File: config.mk
export PLATFORM = asap7
export DESIGN_NAME = ctrl_fsm
export DESIGN_NICKNAME = d
export VERILOG_FILES = /design/src/rtl/ctrl_fsm.sv
export SDC_FILE = /design/constraint.sdc
export NUM_CORES = 1
export LEC_CHECK = 0
export ABC_AREA = 1
export BUFFER_PORTS_ARGS = -buffer_cell BUFx2_ASAP7_75t_R
export CELL_PAD_IN_SITES_DETAIL_PLACEMENT = 1
export CELL_PAD_IN_SITES_GLOBAL_PLACEMENT = 1
export CORE_MARGIN = 3
export CORE_UTILIZATION = 35
export CORNER = BC
export DETAILED_ROUTE_END_ITERATION = 8
export PLACE_DENSITY = 0.83
export SLEW_MARGIN = 40
export SYNTH_ARGS = -nofsm -noshare
export SYNTH_HDL_FRONTEND = slang
export SYNTH_SLANG_ARGS = --single-unit
File: constraint.sdc
# times in ps, capacitances in fF
create_clock -name clk -period 194 [get_ports clk]
set_input_delay 19.4 -clock clk [delete_from_list [all_inputs] [get_ports clk]]
set_output_delay 19.4 -clock clk [all_outputs]
set_load 1 [all_outputs]
File: src/rtl/ctrl_fsm.sv
// Multicycle MIPS-subset controller. Moore-style: every output is decoded
// from the current state plus the latched instruction fields (op/funct);
// only the branch PC write looks at the ALU zero flag combinationally.
module ctrl_fsm (
  input  logic       clk,
  input  logic       rst,
  input  logic [5:0] op,
  input  logic [5:0] funct,
  input  logic       zero,
  input  logic       oflow,
  output logic [2:0] aluop,
  output logic       pcwr,
  output logic       irwr,
  output logic       regwr,
  output logic       memwr,
  output logic       alusrc_a,
  output logic [1:0] alusrc_b,
  output logic       extop,
  output logic [1:0] regdst,
  output logic [1:0] memtoreg,
  output logic [1:0] pcsrc,
  output logic [3:0] state
);

  typedef enum logic [3:0] {
    S_FETCH  = 4'd0,
    S_DECODE = 4'd1,
    S_MADDR  = 4'd2,
    S_MREAD  = 4'd3,
    S_MWB    = 4'd4,
    S_MWRITE = 4'd5,
    S_EXE    = 4'd6,
    S_RWB    = 4'd7,
    S_BR     = 4'd8,
    S_JMP    = 4'd9
  } state_t;

  localparam logic [5:0] OP_RTYPE = 6'b000000;
  localparam logic [5:0] OP_ORI   = 6'b001101;
  localparam logic [5:0] OP_LW    = 6'b100011;
  localparam logic [5:0] OP_SW    = 6'b101011;
  localparam logic [5:0] OP_BEQ   = 6'b000100;
  localparam logic [5:0] OP_LUI   = 6'b001111;
  localparam logic [5:0] OP_ADDI  = 6'b001000;
  localparam logic [5:0] OP_J     = 6'b000010;
  localparam logic [5:0] OP_JAL   = 6'b000011;

  localparam logic [5:0] FN_ADDU  = 6'b100001;
  localparam logic [5:0] FN_SUBU  = 6'b100011;
  localparam logic [5:0] FN_SLT   = 6'b101010;
  localparam logic [5:0] FN_JR    = 6'b001000;

  localparam logic [2:0] ALU_ADD  = 3'b000;
  localparam logic [2:0] ALU_OR   = 3'b001;
  localparam logic [2:0] ALU_SLT  = 3'b010;
  localparam logic [2:0] ALU_SUB  = 3'b011;
  localparam logic [2:0] ALU_LUI  = 3'b100;

  state_t state_q;
  state_t state_d;
  logic   ovf_q;

  // R-type arithmetic instruction that goes through EXE/RWB
  function automatic logic is_r_alu(input logic [5:0] o, input logic [5:0] f);
    return (o == OP_RTYPE) && (f == FN_ADDU || f == FN_SUBU || f == FN_SLT);
  endfunction

  // Immediate arithmetic instruction that goes through EXE/RWB
  function automatic logic is_i_alu(input logic [5:0] o);
    return (o == OP_ORI) || (o == OP_LUI) || (o == OP_ADDI);
  endfunction

  // ALU operation for the EXE state
  function automatic logic [2:0] exe_aluop(input logic [5:0] o, input logic [5:0] f);
    logic [2:0] r;
    r = ALU_ADD;
    if (o == OP_RTYPE) begin
      if (f == FN_SUBU)     r = ALU_SUB;
      else if (f == FN_SLT) r = ALU_SLT;
    end else if (o == OP_ORI) begin
      r = ALU_OR;
    end else if (o == OP_LUI) begin
      r = ALU_LUI;
    end
    return r;
  endfunction

  // State register
  always_ff @(posedge clk) begin
    if (rst) state_q <= S_FETCH;
    else     state_q <= state_d;
  end

  // Overflow flag: captured leaving EXE so RWB can suppress an addi write
  always_ff @(posedge clk) begin
    if (rst)                   ovf_q <= 1'b0;
    else if (state_q == S_EXE) ovf_q <= oflow;
    else                       ovf_q <= 1'b0;
  end

  // Next-state and output decode; strobes are forced low while in reset
  always_comb begin
    state_d  = S_FETCH;
    aluop    = ALU_ADD;
    pcwr     = 1'b0;
    irwr     = 1'b0;
    regwr    = 1'b0;
    memwr    = 1'b0;
    alusrc_a = 1'b0;
    alusrc_b = 2'b00;
    extop    = 1'b0;
    regdst   = 2'b00;
    memtoreg = 2'b00;
    pcsrc    = 2'b00;
    case (state_q)
      S_FETCH: begin
        irwr     = 1'b1;
        pcwr     = 1'b1;
        alusrc_b = 2'b01;
        state_d  = S_DECODE;
      end
      S_DECODE: begin
        alusrc_b = 2'b11;
        extop    = 1'b1;
        if (op == OP_LW || op == OP_SW)
          state_d = S_MADDR;
        else if (is_r_alu(op, funct) || is_i_alu(op))
          state_d = S_EXE;
        else if (op == OP_BEQ)
          state_d = S_BR;
        else if (op == OP_J || op == OP_JAL || (op == OP_RTYPE && funct == FN_JR))
          state_d = S_JMP;
        else
          state_d = S_FETCH;
      end
      S_MADDR: begin
        alusrc_a = 1'b1;
        alusrc_b = 2'b10;
        extop    = 1'b1;
        state_d  = (op == OP_LW) ? S_MREAD : S_MWRITE;
      end
      S_MREAD: begin
        state_d = S_MWB;
      end
      S_MWB: begin
        regwr    = 1'b1;
        memtoreg = 2'b01;
        state_d  = S_FETCH;
      end
      S_MWRITE: begin
        memwr   = 1'b1;
        state_d = S_FETCH;
      end
      S_EXE: begin
        alusrc_a = 1'b1;
        alusrc_b = (op == OP_RTYPE) ? 2'b00 : 2'b10;
        extop    = (op == OP_ADDI);
        aluop    = exe_aluop(op, funct);
        state_d  = S_RWB;
      end
      S_RWB: begin
        regdst  = (op == OP_RTYPE) ? 2'b01 : 2'b00;
        regwr   = !((op == OP_ADDI) && ovf_q);
        state_d = S_FETCH;
      end
      S_BR: begin
        alusrc_a = 1'b1;
        aluop    = ALU_SUB;
        pcsrc    = 2'b01;
        pcwr     = zero;
        state_d  = S_FETCH;
      end
      S_JMP: begin
        pcwr  = 1'b1;
        pcsrc = (op == OP_RTYPE) ? 2'b11 : 2'b10;
        if (op == OP_JAL) begin
          regwr    = 1'b1;
          regdst   = 2'b10;
          memtoreg = 2'b10;
        end
        state_d = S_FETCH;
      end
      default: begin
        state_d = S_FETCH;
      end
    endcase
    if (rst) begin
      pcwr  = 1'b0;
      irwr  = 1'b0;
      regwr = 1'b0;
      memwr = 1'b0;
    end
  end

  assign state = state_q;

endmodule

# [Word-level counts from Yosys, hierarchy flattened]
# Cells that the tools add are included.
[word_totals] reg_bits=5 inputBits=16 out_inout_bits=21 wordCells=73
[classes] n_eq_ne=21 mux=31 bitwise=1 reduce_logical=18
[op_table] operator="6-bit equality test (second input constant)" n=5
[op_table] operator="6-bit by 4-bit equality test with 1-bit output (second input constant)" n=4
[op_table] operator="4-bit case mux with 5 select lines" n=1
[op_table] operator="4-bit by 3-bit equality test with 1-bit output (second input constant)" n=4
[op_table] operator="4-bit two-way mux" n=4
[op_table] operator="6-bit by 2-bit equality test with 1-bit output (second input constant)" n=2
[op_table] operator="3-bit two-way mux" n=4
[op_table] operator="2-bit case mux with 2 select lines" n=3
[op_table] operator="1-bit two-way mux" n=10
[op_table] operator="4-bit by 2-bit equality test with 1-bit output (second input constant)" n=2
[op_table] operator="4-bit equality test (second input constant)" n=2
[op_table] operator="1-bit logical OR" n=8
[op_table] operator="2-bit two-way mux" n=4
[op_table] operator="2-bit case mux with 4 select lines" n=1
[op_table] operator="6-bit by 3-bit equality test with 1-bit output (second input constant)" n=1
[op_table] operator="6-bit zero test" n=1
[op_table] operator="3-bit case mux with 2 select lines" n=1
[op_table] operator="2-bit OR reduction" n=3
[op_table] operator="4-bit by 1-bit equality test with 1-bit output (second input constant)" n=1
[op_table] operator="4-bit zero test" n=1
[op_table] operator="1-bit case mux with 2 select lines" n=2
[op_table] operator="1-bit logical AND" n=3
[op_table] operator="1-bit case mux with 3 select lines" n=1
[op_table] operator="3-bit OR reduction" n=1
[op_table] operator="other kinds (2)" n=2

# [Depth between registers and ports, before layout]
# Gate-level depths: netlist of the first run.
[logic_depth] ltp_word=8 ltp_mapped=7 mapped_depth_nobuf=7

# [Least setup slack after synthesis of the first run]
# Ideal clock, no wire load.
[synth_timing] kind="flip-flop to output port" start="register state_q[0], in the netlist state[0]" end="output regdst[1]" arrival_ps=141.6 required_time_ps=174.6 path_slack_ps=33.0 path_stages_with_launch=6 n_path_buf=2 cell_sequence="DFFHQNx1 INVx6 AND4x2 BUFx6f AND3x1 BUFx2"
[synth_via] elab_chain_cells=2 word_cells_on_any_way=3 cone_classes="eq/ne: 2; mux: 1"
[synth_lines] item="from (decl)" line="59" source="state_t state_q;"
[synth_lines] item="from (signal assigned)" line="91" source="else state_q <= state_d;"
[synth_lines] item="4-bit equality test / 4-bit by 3-bit equality test with 1-bit output (equally long branches)" line="115" source="case (state_q)"
[synth_lines] item="2-bit case mux with 2 select lines (*)" line="115"
[synth_lines] item="to (decl)" line="19" source="output logic [1:0] regdst,"
# Every way passes the cells marked *; elsewhere a longest branch is shown, timed or not.

# [Worst setup path after layout of the first run]
[layout_timing] start="register state_q[0], in the netlist state[0]" end="output pcwr"
[layout_via] elab_chain_cells=4 word_cells_on_any_way=6 cone_classes="eq/ne: 2; mux: 2; reduce/logical: 2"
[layout_lines] item="4-bit equality test / 4-bit zero test (equally long branches)" line="115"
[layout_lines] item="2-bit OR reduction (no source line)"
[layout_lines] item="1-bit case mux with 2 select lines (*)" line="115"
[layout_lines] item="1-bit two-way mux (*)" line="187" source="if (rst) begin"
[layout_lines] item="to (decl)" line="12" source="output logic pcwr,"
# Marked as above.

==> results of run 1 <==
## power by group through the flow
stage | clock, uW | combinational, uW | sequential [uW]
5_1_grt | 76.6 | 57.8 | 42.6
4_1_cts | 73.8 | 52.0 | 42.5
3_5_place_dp | 0 | 51.7 | 43.4
6_report | 73.8 | 54.9 | 42.6
3_3_place_gp | 0 | 50.8 | 43.3
2_1_floorplan | 0 | 28.9 | 43.9
## repair_timing
| item | in CTS | in global routing |
|---|---|---|
| setup endpoints to repair | 4 | 6 |
| pin swaps | 1 | 3 |
| setup buffers | 2 | 4 |
| resized for setup | 3 | 3 |
## cell type report
| cell class | count | area (um^2) |
|---|---|---|
| fill | 247 | 12.9 |
| multi-input combinational | 76 | 8.38 |
| timing repair buffer | 44 | 3.35 |
| sequential | 5 | 1.50 |
| tap | 38 | 1.11 |
| inverter | 16 | 0.860 |
| clock buffer | 4 | 0.452 |
## stage by stage
step	TNS, ps	power (uW)	std cells
2_1_floorplan	0	72.8	100
3_3_place_gp	0	94.1	173
3_5_place_dp	0	95.1	173
4_1_cts	0	168	179
5_1_grt	-12.9	177	183
6_report	0	171	183
## flip-flops by register name, indices dropped and copies added, names as in the netlist
register / flops
ovf_q: 1
state: 4
## cell usage in the layout, fill, tap and decap left out, types with 2 or more instances in the layout
cell type,instances
AND2x2,3
DFFHQNx2,3
INVx1,12
NOR2x2,6
NAND2x1,12
NOR2x1,10
BUFx2,37
BUFx3,10
AND4x2,3
NAND2x2,3
OAI21x1,7
AO21x1,8
AOI21x1,6
AND3x4,2
DFFHQNx1,2
AND3x1,6
## final timing paths
| check | depth (start not counted) | end | startpoint |
|---|---|---|---|
| worst min register to register | 4 | ovf_q$_SDFF_PP0_ | state[1]$_SDFF_PP0_ |
| worst max-delay path | 5 | pcwr | state[0]$_SDFF_PP0_ |
| worst min-delay path | 2 | ovf_q$_SDFF_PP0_ | oflow |
| worst max register to register | 7 | state[2]$_SDFF_PP0_ | state[1]$_SDFF_PP0_ |
## layer usage
layer / GRT usage (%) / part of all wire, % / up-vias
M1: - / - / 417
M2: 5.79 / 37 / 531
M3: 5.86 / 44 / 53
M4: 2.02 / 12 / 20
M5: 1.86 / 6.5 / 0
M6: 0 / 0 / 0
M7: 0 / 0 / -
## cells by family after synthesis
| logic type | count (synthesis) | share of synthesized area [%] |
|---|---|---|
| buffers and inverters | 19 | 11.1 |
| AOI/OAI and AO/OA | 23 | 22.0 |
| and+or+nand+nor | 53 | 53.6 |
| DFF | 5 | 13.2 |
==> impl_metrics.csv, run 1 <==
group,metric,value,unit
status,status,"completed",
sta,whs,3.87,ps
min_path,hp-class,"in2reg",
clock_network,htree_levels,1,
pwr,switching_power,50.9,uW
floorplanning,die_w,11.6,um
pwr,combPwrFrac,32.1,%
clock_network,clock_sinks,5,
routing,final_antenna_net_count,0,
place,placed_cell_area,14.6,um^2
critical_path,endpoint_kind,"output port",
pwr,power_density,10900,nW/um^2
final_layout,final_nets,162,
sta,period_share,98.9,%
final_layout,diodes,0,
synthesis,netlist_area,11.0,um^2
pwr,ir_worst_vdd,5.32,mV
sta,setup_viol,0,
routing,first_pass_iters,2,
sta,worst_slew_pin_slew,35.9,ps
sta,clock.fmax,5.21,GHz
synthesis,syn_nets,116,
critical_path,path_cells,"BUFx3, AND4x2, AO21x1, AO21x2, BUFx2",
routing,drc_errors,0,
clock_network,cts-root-buf,"BUFx2",
synthesis,synth-main-ff-cell,"DFFHQNx1",
floorplanning,fp-row-count,19,
sta,fin_ws,2.08,ps
routing,first_iter_violations,12,
critical_path,critPathBufInv,2,
routing,wirelength,369,um
critical_path,critPathArrivalTime,173,ps
routing,vias,1021,
global_route,grt_pass1_vias,1018,
global_route,gr-total-overflow,0,
clock_network,clk_path_buf_depth,2,
global_route,grt_max_degree,8,
pwr,power_leakage,0.0107,uW
synthesis,synth_top_area_cell,"DFFHQNx1",
routing,wl_m3,163,um
synthesis,syn_inst,100,
final_layout,fin_util,54.9,%
routing,viasPerCell,5.58,
place,gp_congestion,0.446,
critical_path,cp.required,175,ps
critical_path,r2r_slack,42,ps
synthesis,yosys.area.top_type_share,13.2,%
pwr,seqPwrFrac,24.8,%
clock_network,postCtsHoldBufs,0,
floorplanning,dieArea,135,um^2
place,hpwl,325,um
sta,maxSlewHeadroom,88.8,%
routing,wl_per_cell,2.02,um
floorplanning,ioPinCount,37,
routing,wl_m2,135,um
final_layout,areaGrowthSynthToFinish,42.3,%
clock_network,clk_pin_slew,11,ps
job,maxCapViolCount,0,
synthesis,synth_area_per_cell,0.110,um^2
floorplanning,start_util,38.6,%
critical_path,crit_slowest_cell,"DFFHQNx2",
synthesis,synthArstFlopShare,0,%
synthesis,synth_area_leaders,"DFFHQNx1, NAND2x1, NOR2x1, NOR2x2, OAI21x1",
sta,drv_slew,0,
pwr,netSwitchingFraction,29.7,%
synthesis,synth_cell_types,28,
place,place_ws,25.9,ps
synthesis,ys_ff_latch,5,
floorplanning,die_y,11.6,um
pwr,internal_power,120,uW
synthesis,ys_top_cells_by_count,"INVx1, NAND2x1, NOR2x1",
clock_network,cts_buffers,3,
critical_path,cpPeakStageDelay,49,ps
global_route,track_usage,3.15,%
clock_network,cts_tree,"built",
synthesis,ys_seq_area_share,13.2,%
place,numPortBuffers,36,
critical_path,crit_type,"reg2out",
global_route,grt_pass1_wl,538,um
pwr,p_clk_share,43.1,%
floorplanning,core_area,28.5,um^2
critical_path,critical_path.top_delay_family,"flip-flops",
final_layout,stdcell_area,15.7,um^2
sta,layout_min_cycle_time,192,ps
sta,finalClockSkew,1.68,ps
synthesis,yosysWarnings,1,
routing,routed-wl-m4,46,um
sta,hold_violations,0,
critical_path,crit_path_start_kind,"flip-flop",
sta,rsz0062_at_grt,"true",
final_layout,drive_gt1_share,53.1,%
clock_network,clk_latency,27,ps
critical_path,crit_fanout,4,
(Power assumes the default switching activity.)
==> run 2, diff against run 1 <==
--- a/config.mk
+++ b/config.mk
@@ -5,12 +5,11 @@
 export SDC_FILE = /design/constraint.sdc
 export NUM_CORES = 1
 export LEC_CHECK = 0
-export ABC_AREA = 1
 export BUFFER_PORTS_ARGS = -buffer_cell BUFx2_ASAP7_75t_R
 export CELL_PAD_IN_SITES_DETAIL_PLACEMENT = 1
 export CELL_PAD_IN_SITES_GLOBAL_PLACEMENT = 1
 export CORE_MARGIN = 3
-export CORE_UTILIZATION = 35
+export CORE_UTILIZATION = 33
 export CORNER = BC
 export DETAILED_ROUTE_END_ITERATION = 8
 export PLACE_DENSITY = 0.83
==> run 2 against run 1 <==
Against the previous run:
- the flow now finishes with violations (negative setup slack)
- die area shrank 6.0%
- via count shrank 6.6%
- sequential power grew 0.9%
- final area shrank 14%
==> impl_metrics.csv, run 2 <==
group,metric,value,unit
status,status,"finished with violations",
status,violations,"negative setup slack",
sta,finalClockSkew,1.69,ps
critical_path,crit_path_start_kind,"flip-flop",
synthesis,syn_nets,99,
clock_network,cts_buffers,3,
floorplanning,fp-row-count,18,
floorplanning,die_y,11.3,um
sta,setup_viol,2,
synthesis,synthArstFlopShare,0,%
job,maxCapViolCount,0,
synthesis,yosysMostFrequentCell,"AND3x1",
clock_network,htree_levels,1,
synthesis,yosys.area.top_type_share,16.0,%
clock_network,cts-root-buf,"BUFx2",
sta,fin_setup_tns,-10.9,ps
global_route,gr-total-overflow,0,
place,gp_congestion,0.472,
clock_network,clk_latency,27,ps
critical_path,crit_fanout,3,
synthesis,synth_top_area_cell,"DFFHQNx1",
synthesis,ys_top_cells_by_count,"AND3x1, INVx1, NOR2x1",
pwr,finalPower,131,uW
global_route,grt_max_degree,10,
routing,wl_per_cell,2.07,um
synthesis,ys_ff_latch,5,
sta,period_share,104,%
synthesis,synth_area_leaders,"DFFHQNx1, AND3x1, NOR2x1, OA21x2, BUFx6f",
synthesis,syn_inst,83,
clock_network,cts_tree,"built",
final_layout,final_nets,144,
routing,viasPerCell,5.85,
global_route,grt_pass1_wl,501,um
pwr,ir_worst_vdd,3.70,mV
routing,vias,954,
synthesis,ys_seq_area_share,16.0,%
pwr,power_density,9750,nW/um^2
global_route,track_usage,3.21,%
critical_path,endpoint_kind,"output port",
routing,drc_errors,0,
floorplanning,core_area,25.2,um^2
final_layout,areaGrowthSynthToFinish,47.4,%
clock_network,clk_pin_slew,10,ps
sta,drv_slew,0,
routing,wirelength,337,um
synthesis,synth-main-ff-cell,"DFFHQNx1",
sta,maxSlewHeadroom,82.0,%
critical_path,path_cells,"INVx4, AND3x4, AND2x4, AND4x2, OA31x2, BUFx3",
routing,first_pass_iters,2,
synthesis,netlist_area,9.11,um^2
final_layout,drive_gt1_share,59.8,%
final_layout,layout_common_cells,"BUFx2, BUFx3, INVx1",
min_path,hp-class,"in2reg",
sta,fin_ws,-7.04,ps
floorplanning,ioPinCount,37,
synthesis,synth_cell_types,31,
pwr,power_leakage,0.00930,uW
place,place_ws,13.6,ps
final_layout,mostFrequentLayoutCell,"BUFx2",
global_route,grt_pass1_vias,983,
clock_network,clk_path_buf_depth,2,
sta,rsz0062_at_grt,"true",
clock_network,clock_sinks,5,
sta,worst_slew_pin_slew,57.6,ps
place,hpwl,305,um
sta,hold_violations,0,
sta,clock.fmax,4.97,GHz
critical_path,cpPeakStageDelay,49,ps
final_layout,diodes,0,
critical_path,crit_type,"reg2out",
floorplanning,dieArea,127,um^2
routing,first_iter_violations,9,
critical_path,crit_slowest_cell,"DFFHQNx2",
sta,layout_min_cycle_time,201,ps
synthesis,yosysWarnings,1,
critical_path,critPathArrivalTime,182,ps
floorplanning,start_util,36.2,%
synthesis,synth_area_per_cell,0.110,um^2
final_layout,fin_util,53.3,%
floorplanning,die_w,11.3,um
place,numPortBuffers,36,
critical_path,cp.required,175,ps
routing,final_antenna_net_count,0,
final_layout,largest_reg_flops,4,
## run 2: cell types whose count changed in the layout (fill, tap and decap cells not counted), moves of 4 or more
cell,previous run,this run
NOR2x2,6,0
OAI21x1,7,0
AOI21x1,6,1
NAND2x1,12,3
OR3x1,0,5
OA21x2,1,5
AO21x1,8,4
## run 2: through the flow
stage | instance area [um^2] | std cells | hold WS, ps
2_1_floorplan | 9.11 | 83 | 19.4
3_3_place_gp | 12.8 | 157 | 32.8
3_5_place_dp | 12.8 | 157 | 32.8
4_1_cts | 13.4 | 163 | 3.06
5_1_grt | 13.4 | 163 | 2.28
6_report | 13.4 | 163 | 3.07
## run 2: metal layers
layer / global-route usage [%] / up-vias / wire (um) / part of all wire [%]
M1: - / 388 / - / -
M2: 5.69 / 488 / 119 / 35
M3: 5.60 / 61 / 134 / 40
M4: 2.20 / 17 / 51 / 15
M5: 2.48 / 0 / 33 / 9.8
M6: 0 / 0 / 0 / 0
M7: 0 / - / 0 / 0
## run 2: where the power goes
group / switching, uW / leakage (uW) / internal, uW / total (uW)
Sequential: 2.54 / 0.000862 / 40.4 / 43.0
Combinational: 21.1 / 0.00826 / 22.7 / 43.8
Clock: 17.2 / 0.000174 / 27.0 / 44.2
## run 2: kinds of logic (layout without fill, tap and decap cells)
group / after synthesis / count (layout) / synth area share (%)
AOI/OAI and AO/OA: 17 / 17 / 21.6
xor gates and xnor gates: 2 / 2 / 3.52
buffers and inverters: 16 / 60 / 12.5
DFF: 5 / 5 / 16.0
and+or+nand+nor: 43 / 43 / 46.4
## run 2: worst max-delay path: cells and delay by family (launching register included)
kind	cells	cell delay (ps)
DFF	1	49
and+or+nand+nor	3	64
AOI/OAI and AO/OA	1	20
buffers and inverters	2	21
## run 2: final cells by class
type / count / area, um^2
timing repair buffer: 45 / 3.43
clock buffer: 4 / 0.292
fill: 210 / 11.8
inverter: 11 / 0.539
multi-input combinational: 62 / 6.65
tap: 36 / 1.05
sequential: 5 / 1.47
## run 2: what timing repair did
item,in CTS,in global routing
cloned,0,0
hold buffers,0,0
resized for setup,3,2
setup buffers,2,0
pin swaps,2,0
setup endpoints to repair,4,4
## run 2: path summary, 6_finish.rpt
check / startpoint / end / slack [ps] / cells past startpoint
worst max-delay path: state[3]$_SDFF_PP0_ / regwr / -7 / 6
worst min-delay path: oflow / ovf_q$_SDFF_PP0_ / 3 / 2
worst max register to register: state[1]$_SDFF_PP0_ / state[1]$_SDFF_PP0_ / 32 / 6
worst min register to register: state[2]$_SDFF_PP0_ / ovf_q$_SDFF_PP0_ / 75 / 3
